[config.mk]
export PLATFORM = ihp-sg13g2
export DESIGN_NAME = data_path
export DESIGN_NICKNAME = d
export VERILOG_FILES = /design/src/rtl/data_path.sv
export SDC_FILE = /design/constraint.sdc
export NUM_CORES = 2
export LEC_CHECK = 0
export ABC_AREA = 1
export BUFFER_PORTS_ARGS = -buffer_cell sg13g2_buf_2
export CELL_PAD_IN_SITES_DETAIL_PLACEMENT = 1
export CELL_PAD_IN_SITES_GLOBAL_PLACEMENT = 1
export CORE_UTILIZATION = 45
export DETAILED_ROUTE_END_ITERATION = 8
export PLACE_DENSITY_LB_ADDON = 0.1
export SYNTH_ARGS = -nofsm -noshare
export SYNTH_HDL_FRONTEND = slang
export SYNTH_SLANG_ARGS = --single-unit
export TNS_END_PERCENT = 1
[constraint.sdc]
create_clock -name clk -period 12 [get_ports clk]
set_input_delay 1.2 -clock clk [delete_from_list [all_inputs] [get_ports clk]]
set_output_delay 1.2 -clock clk [all_outputs]
set_load 0.02 [all_outputs]
[src/rtl/data_path.sv]
`timescale 1ns/1ps
// Single-cycle RV32I integer datapath: PC, 32x32 register file, immediate
// generator, ALU and branch resolution. The instruction word is supplied externally each cycle.
module data_path #(
    parameter logic [31:0] RESET_PC = 32'h0000_0000
) (
    input  logic        clk,
    input  logic        rst,
    input  logic [31:0] instruction_word,
    output logic [31:0] Addition_result,
    output logic        RF_WRITING,
    output logic [31:0] Alu_Result
);

    localparam int unsigned XLEN = 32;
    localparam int unsigned NREG = 32;
    localparam int unsigned RIDX = 5;

    localparam logic [6:0] OPC_OP     = 7'b0110011;
    localparam logic [6:0] OPC_OP_IMM = 7'b0010011;
    localparam logic [6:0] OPC_LUI    = 7'b0110111;
    localparam logic [6:0] OPC_AUIPC  = 7'b0010111;
    localparam logic [6:0] OPC_JAL    = 7'b1101111;
    localparam logic [6:0] OPC_JALR   = 7'b1100111;
    localparam logic [6:0] OPC_BRANCH = 7'b1100011;

    localparam logic [2:0] F3_ADD  = 3'b000;
    localparam logic [2:0] F3_SLL  = 3'b001;
    localparam logic [2:0] F3_SLT  = 3'b010;
    localparam logic [2:0] F3_SLTU = 3'b011;
    localparam logic [2:0] F3_XOR  = 3'b100;
    localparam logic [2:0] F3_SR   = 3'b101;
    localparam logic [2:0] F3_OR   = 3'b110;
    localparam logic [2:0] F3_AND  = 3'b111;

    localparam logic [2:0] F3_BEQ  = 3'b000;
    localparam logic [2:0] F3_BNE  = 3'b001;
    localparam logic [2:0] F3_BLT  = 3'b100;
    localparam logic [2:0] F3_BGE  = 3'b101;
    localparam logic [2:0] F3_BLTU = 3'b110;
    localparam logic [2:0] F3_BGEU = 3'b111;

    logic [XLEN-1:0] pc;
    logic [XLEN-1:0] regs [NREG];

    logic [6:0]      opcode;
    logic [RIDX-1:0] rd;
    logic [RIDX-1:0] rs1;
    logic [RIDX-1:0] rs2;
    logic [2:0]      funct3;
    logic            alt_bit;

    logic [XLEN-1:0] rs1_val;
    logic [XLEN-1:0] rs2_val;
    logic [XLEN-1:0] imm_i;
    logic [XLEN-1:0] imm_u;
    logic [XLEN-1:0] imm_b;
    logic [XLEN-1:0] imm_j;
    logic [XLEN-1:0] pc_plus4;

    logic [XLEN-1:0] alu_c;
    logic            rf_we_c;
    logic [XLEN-1:0] next_pc_c;
    logic            br_taken_c;

    // Instruction field extraction and immediate formats
    assign opcode  = instruction_word[6:0];
    assign rd      = instruction_word[11:7];
    assign funct3  = instruction_word[14:12];
    assign rs1     = instruction_word[19:15];
    assign rs2     = instruction_word[24:20];
    assign alt_bit = instruction_word[30];

    assign imm_i = {{20{instruction_word[31]}}, instruction_word[31:20]};
    assign imm_u = {instruction_word[31:12], 12'b0};
    assign imm_b = {{20{instruction_word[31]}}, instruction_word[7],
                    instruction_word[30:25], instruction_word[11:8], 1'b0};
    assign imm_j = {{12{instruction_word[31]}}, instruction_word[19:12],
                    instruction_word[20], instruction_word[30:21], 1'b0};

    // x0 is never written, so a plain array read already returns zero for it
    assign rs1_val  = regs[rs1];
    assign rs2_val  = regs[rs2];
    assign pc_plus4 = pc + XLEN'(4);

    function automatic logic [XLEN-1:0] alu_op(
        input logic [2:0]      f3,
        input logic            alt,
        input logic [XLEN-1:0] a,
        input logic [XLEN-1:0] b
    );
        logic [XLEN-1:0] res;
        res = '0;
        case (f3)
            F3_ADD:  res = alt ? (a - b) : (a + b);
            F3_SLL:  res = a << b[4:0];
            F3_SLT:  res = XLEN'($signed(a) < $signed(b));
            F3_SLTU: res = XLEN'(a < b);
            F3_XOR:  res = a ^ b;
            F3_SR:   res = alt ? XLEN'($signed(a) >>> b[4:0]) : (a >> b[4:0]);
            F3_OR:   res = a | b;
            F3_AND:  res = a & b;
            default: res = '0;
        endcase
        return res;
    endfunction

    // Branch condition resolution
    always_comb begin
        br_taken_c = 1'b0;
        case (funct3)
            F3_BEQ:  br_taken_c = (rs1_val == rs2_val);
            F3_BNE:  br_taken_c = (rs1_val != rs2_val);
            F3_BLT:  br_taken_c = ($signed(rs1_val) <  $signed(rs2_val));
            F3_BGE:  br_taken_c = ($signed(rs1_val) >= $signed(rs2_val));
            F3_BLTU: br_taken_c = (rs1_val <  rs2_val);
            F3_BGEU: br_taken_c = (rs1_val >= rs2_val);
            default: br_taken_c = 1'b0;
        endcase
    end

    // Decode: result value, write strobe and next PC per opcode
    always_comb begin
        alu_c     = rs1_val + rs2_val;
        rf_we_c   = 1'b0;
        next_pc_c = pc_plus4;
        case (opcode)
            OPC_OP: begin
                alu_c   = alu_op(funct3, alt_bit, rs1_val, rs2_val);
                rf_we_c = 1'b1;
            end
            OPC_OP_IMM: begin
                // ADDI has no subtract form; only SRAI uses imm[10]
                alu_c   = alu_op(funct3, (funct3 == F3_SR) && alt_bit, rs1_val, imm_i);
                rf_we_c = 1'b1;
            end
            OPC_LUI: begin
                alu_c   = imm_u;
                rf_we_c = 1'b1;
            end
            OPC_AUIPC: begin
                alu_c   = pc + imm_u;
                rf_we_c = 1'b1;
            end
            OPC_JAL: begin
                alu_c     = pc_plus4;
                rf_we_c   = 1'b1;
                next_pc_c = pc + imm_j;
            end
            OPC_JALR: begin
                alu_c     = pc_plus4;
                rf_we_c   = 1'b1;
                next_pc_c = (rs1_val + imm_i) & ~XLEN'(1);
            end
            OPC_BRANCH: begin
                alu_c = rs1_val - rs2_val;
                if (br_taken_c) begin
                    next_pc_c = pc + imm_b;
                end
            end
            default: begin
                alu_c     = rs1_val + rs2_val;
                rf_we_c   = 1'b0;
                next_pc_c = pc_plus4;
            end
        endcase
    end

    // PC and register file state
    always_ff @(posedge clk or negedge rst) begin
        if (!rst) begin
            pc <= RESET_PC;
            for (int unsigned i = 0; i < NREG; i++) begin
                regs[i] <= '0;
            end
        end else begin
            pc <= next_pc_c;
            if (rf_we_c && (rd != '0)) begin
                regs[rd] <= alu_c;
            end
        end
    end

    assign Addition_result = pc_plus4;
    assign RF_WRITING      = rf_we_c;
    assign Alu_Result      = alu_c;

endmodule

==> flow_summary.ini <==
[outcome]
outcome = complete, but fails checks
violations_in_the_final_reports = max-fanout violations

[clock_network]
post_cts_hold_buffer_count = 0
numClockSinks = 1023
cts_resized = 0
clockRootBuffer = buf_16
cts_buffers = 178
tritoncts = built
cts.clk_slew.worst_paths_ns = 0.02
clock_latency_of_the_later_clocked_register_in_the_worst_skew_pair_ns = 0.46
h-tree-depth = 5
cts_post_setup_buffers_inserted = 0
clock_path_buffers = 4

[yosys]
ys.flop_type = dfrbpq_1
avgSynthCellArea_um2 = 12.82
synth_seq_area_share_pct = 35.08
flops_latches_synth = 1023
number_of_distinct_library_cells_after_synthesis = 37
yosysWarningCount = 1
synth_cells = 11150
postSynthNetCount = 11180
netlist_area_before_placement_um2 = 142900

[final_layout]
drive_above_1_share_pct = 4.449
finish.utilization_pct = 46.54
commonest_cells_after_routing_fill_and_taps_aside = nand2_1 (1914), a21oi_1 (1729), buf_1 (1403)
most_common_cell_after_layout_fill_and_taps_aside = nand2_1
final_nets = 11790
finalInstanceArea_um2 = 146600
n_antenna_cell = 0
flow.area_growth_from_synthesis_pct = 2.609
fillers = 23350

[route]
drc = 0
first_pass_iters = 6
route.metal4.wl_mm = 41.96
via_count = 86040
first_iter_violations = 7319
route.top_layer_used = Metal5
final_antenna_net_count = 0
route.detailed.wl_per_inst_um = 44.44
dr_wl_metal3_mm = 243.4
route.detailed.vias_per_inst = 7.320
detail_route.wirelength.metal2_mm = 233.0
detail_route.wirelength_mm = 522.3

[timing]
rsz0062_at_grt = no
finalSetupTns_ns = 0
least_margin_pin_slew_ns = 1.340
final-max-slew-violation-count = 0
shortest_clock_period_the_worst_path_allows_after_layout_ns = 8.452
hold_violations = 0
timing.max_slew.rel_slack_pct = 46.56
setup_violation_total_in_the_final_timing_report = 0
achievable-frequency_ghz = 0.1183
number_of_max_fanout_violations_in_the_final_report = 1
min_period_over_period_pct = 70.44
fin_worst_skew_ns = 0.05366

[power_and_ir_drop]
switching_share_pct = 28.45
power.density_cell_area_nw_per_um2 = 74.91
power.share.combinational_pct = 22.3
power.internal_mw = 7.848
power_frac_clock_pct = 30.8
power.switching_mw = 3.124
seqPwrFrac_pct = 47.0
ir_drop_uv = 4803
leakage_power_figure_nw = 10020

[setup_path]
worst_path_most_repeated_cell = nand2_2
slowest_delay_ns = 0.61
crit_arrival_ns = 7.25
worst-endpoint-required_ns = 10.80
crit_family = simple AND/OR/NAND/NOR gates
path_max_fanout = 8
worst-setup-path-type = primary input to output port
critPathLaunchType = primary input
cp.buffers_inverters = 13
sort_of_element_at_the_end_of_the_critical_path = output port
timing.critical_path.slowest_stage_cell = nand2b_1

[placement]
detailedPlacementHpwl_mm = 423.5
place_congestion = 0.6157
placed_area_um2 = 138400
buffer_ports.inserted = 97

[floorplan]
tapcell.inserted = 0
die_span_y_um = 598.5
fp.dieW_um = 598.5
core.rowCount = 148
die_area_um2 = 358200
start_util_pct = 45.36
placeableCoreArea_um2 = 315000
top_level_port_count = 99

[job]
max_cap_violations = 0

[global_routing]
antenna_found_initial = 5
grt_pass1_vias = 84990
globalRoute.totalOverflow = 0
grt_first_pass_wirelength_mm = 732.7
global_route_usage_over_all_layers_pct = 18.15
grt_max_degree = 17

[worst_hold_path]
holdCritPathClass = register to register
final timing paths:
kind | start | slack [ns] | depth (start not counted) | end
min in group asynchronous | rst | 1.16 | 2 | regs[365]$_DFFE_PN0P_
worst min-delay path | regs[477]$_DFFE_PN0P_ | 0.29 | 2 | regs[477]$_DFFE_PN0P_
worst max register to register | regs[960]$_DFFE_PN0P_ | 6.14 | 40 | regs[407]$_DFFE_PN0P_
max in group asynchronous | rst | 8.39 | 10 | regs[989]$_DFFE_PN0P_
worst max-delay path | instruction_word[17] | 3.55 | 44 | Alu_Result[0]
worst min register to register | regs[477]$_DFFE_PN0P_ | 0.29 | 2 | regs[477]$_DFFE_PN0P_
power by group through the flow:
| stage | registers [mW] | logic (mW) | clock network, mW |
|---|---|---|---|
| after CTS | 5.15 | 2.40 | 3.34 |
| after detailed placement | 5.19 | 2.39 | 0 |
| final | 5.16 | 2.45 | 3.38 |
| after global placement | 5.18 | 2.34 | 0 |
| after global routing | 5.18 | 2.66 | 3.48 |
| after floorplan | 5.10 | 1.78 | 0 |
stage by stage:
step	cells	hold slack, ns	setup slack (ns)	total power [mW]
after floorplan	11150	0.2714	6.387	6.877
after global placement	11570	0.2826	3.723	7.519
after detailed placement	11570	0.2880	3.653	7.572
after CTS	11760	0.2964	3.626	10.89
after global routing	11760	0.3071	3.092	11.32
final	11760	0.2935	3.548	10.98
final cells by class:
cell class | count | area, µm² | area share (%)
tie cells | 1 | 7.258 | 0.004950
repair buffers | 1501 | 11070 | 7.552
clock buffers | 180 | 8143 | 5.554
multi-input cells | 8126 | 72060 | 49.16
inverters | 922 | 5184 | 3.536
flip-flops and latches | 1023 | 50120 | 34.18
clock inverters | 2 | 18.14 | 0.01238
worst register-to-register path, delay by kind of cell (launching register included):
family / cells / stage delay, ns
simple gates: 28 / 2.90
xor+xnor: 1 / 0.09
compound gates: 6 / 1.68
buf+inv: 5 / 0.88
flops: 1 / 0.21
cells in the mapped netlist, drive strengths merged, types with 25 or more instances:
library cell / count / area (µm²)
a21o: 74 / 939.9
a21oi: 1739 / 15830
a221oi: 344 / 4993
a22oi: 97 / 1052
and2: 61 / 553.4
buf: 1077 / 15520
dfrbpq: 1023 / 50120
inv: 922 / 5184
mux2: 27 / 489.9
nand2: 2036 / 15220
nand2b: 232 / 2126
nand3: 526 / 4772
nand3b: 25 / 317.5
nand4: 80 / 870.9
nor2: 1374 / 10080
nor2b: 40 / 373.8
nor3: 143 / 1319
nor4: 29 / 315.7
o21ai: 1108 / 10050
xnor2: 146 / 2119
xor2: 33 / 479.0
flip-flops by register name (all words and copies together), names as in the netlist:
signal,cells
pc,31
regs,992
metal layers:
metal	vias up	GRT usage, %
Metal1	39120	-
Metal2	42710	40.37
Metal3	4020	30.53
Metal4	189	2.304
Metal5	-	0.3305
kinds of logic after synthesis:
| kind of cell | count (synthesis) | share of synthesized area [%] |
|---|---|---|
| AND/OR/NAND/NOR | 4558 | 25.26 |
| AO/OA/AOI/OAI | 3362 | 23.00 |
| buffers and inverters | 1999 | 14.49 |
| flip-flops | 1023 | 35.08 |
| XOR/XNOR | 179 | 1.819 |
| multiplexers | 27 | 0.3429 |
| other | 1 | 0.005080 |
(Power assumes the default switching activity.)
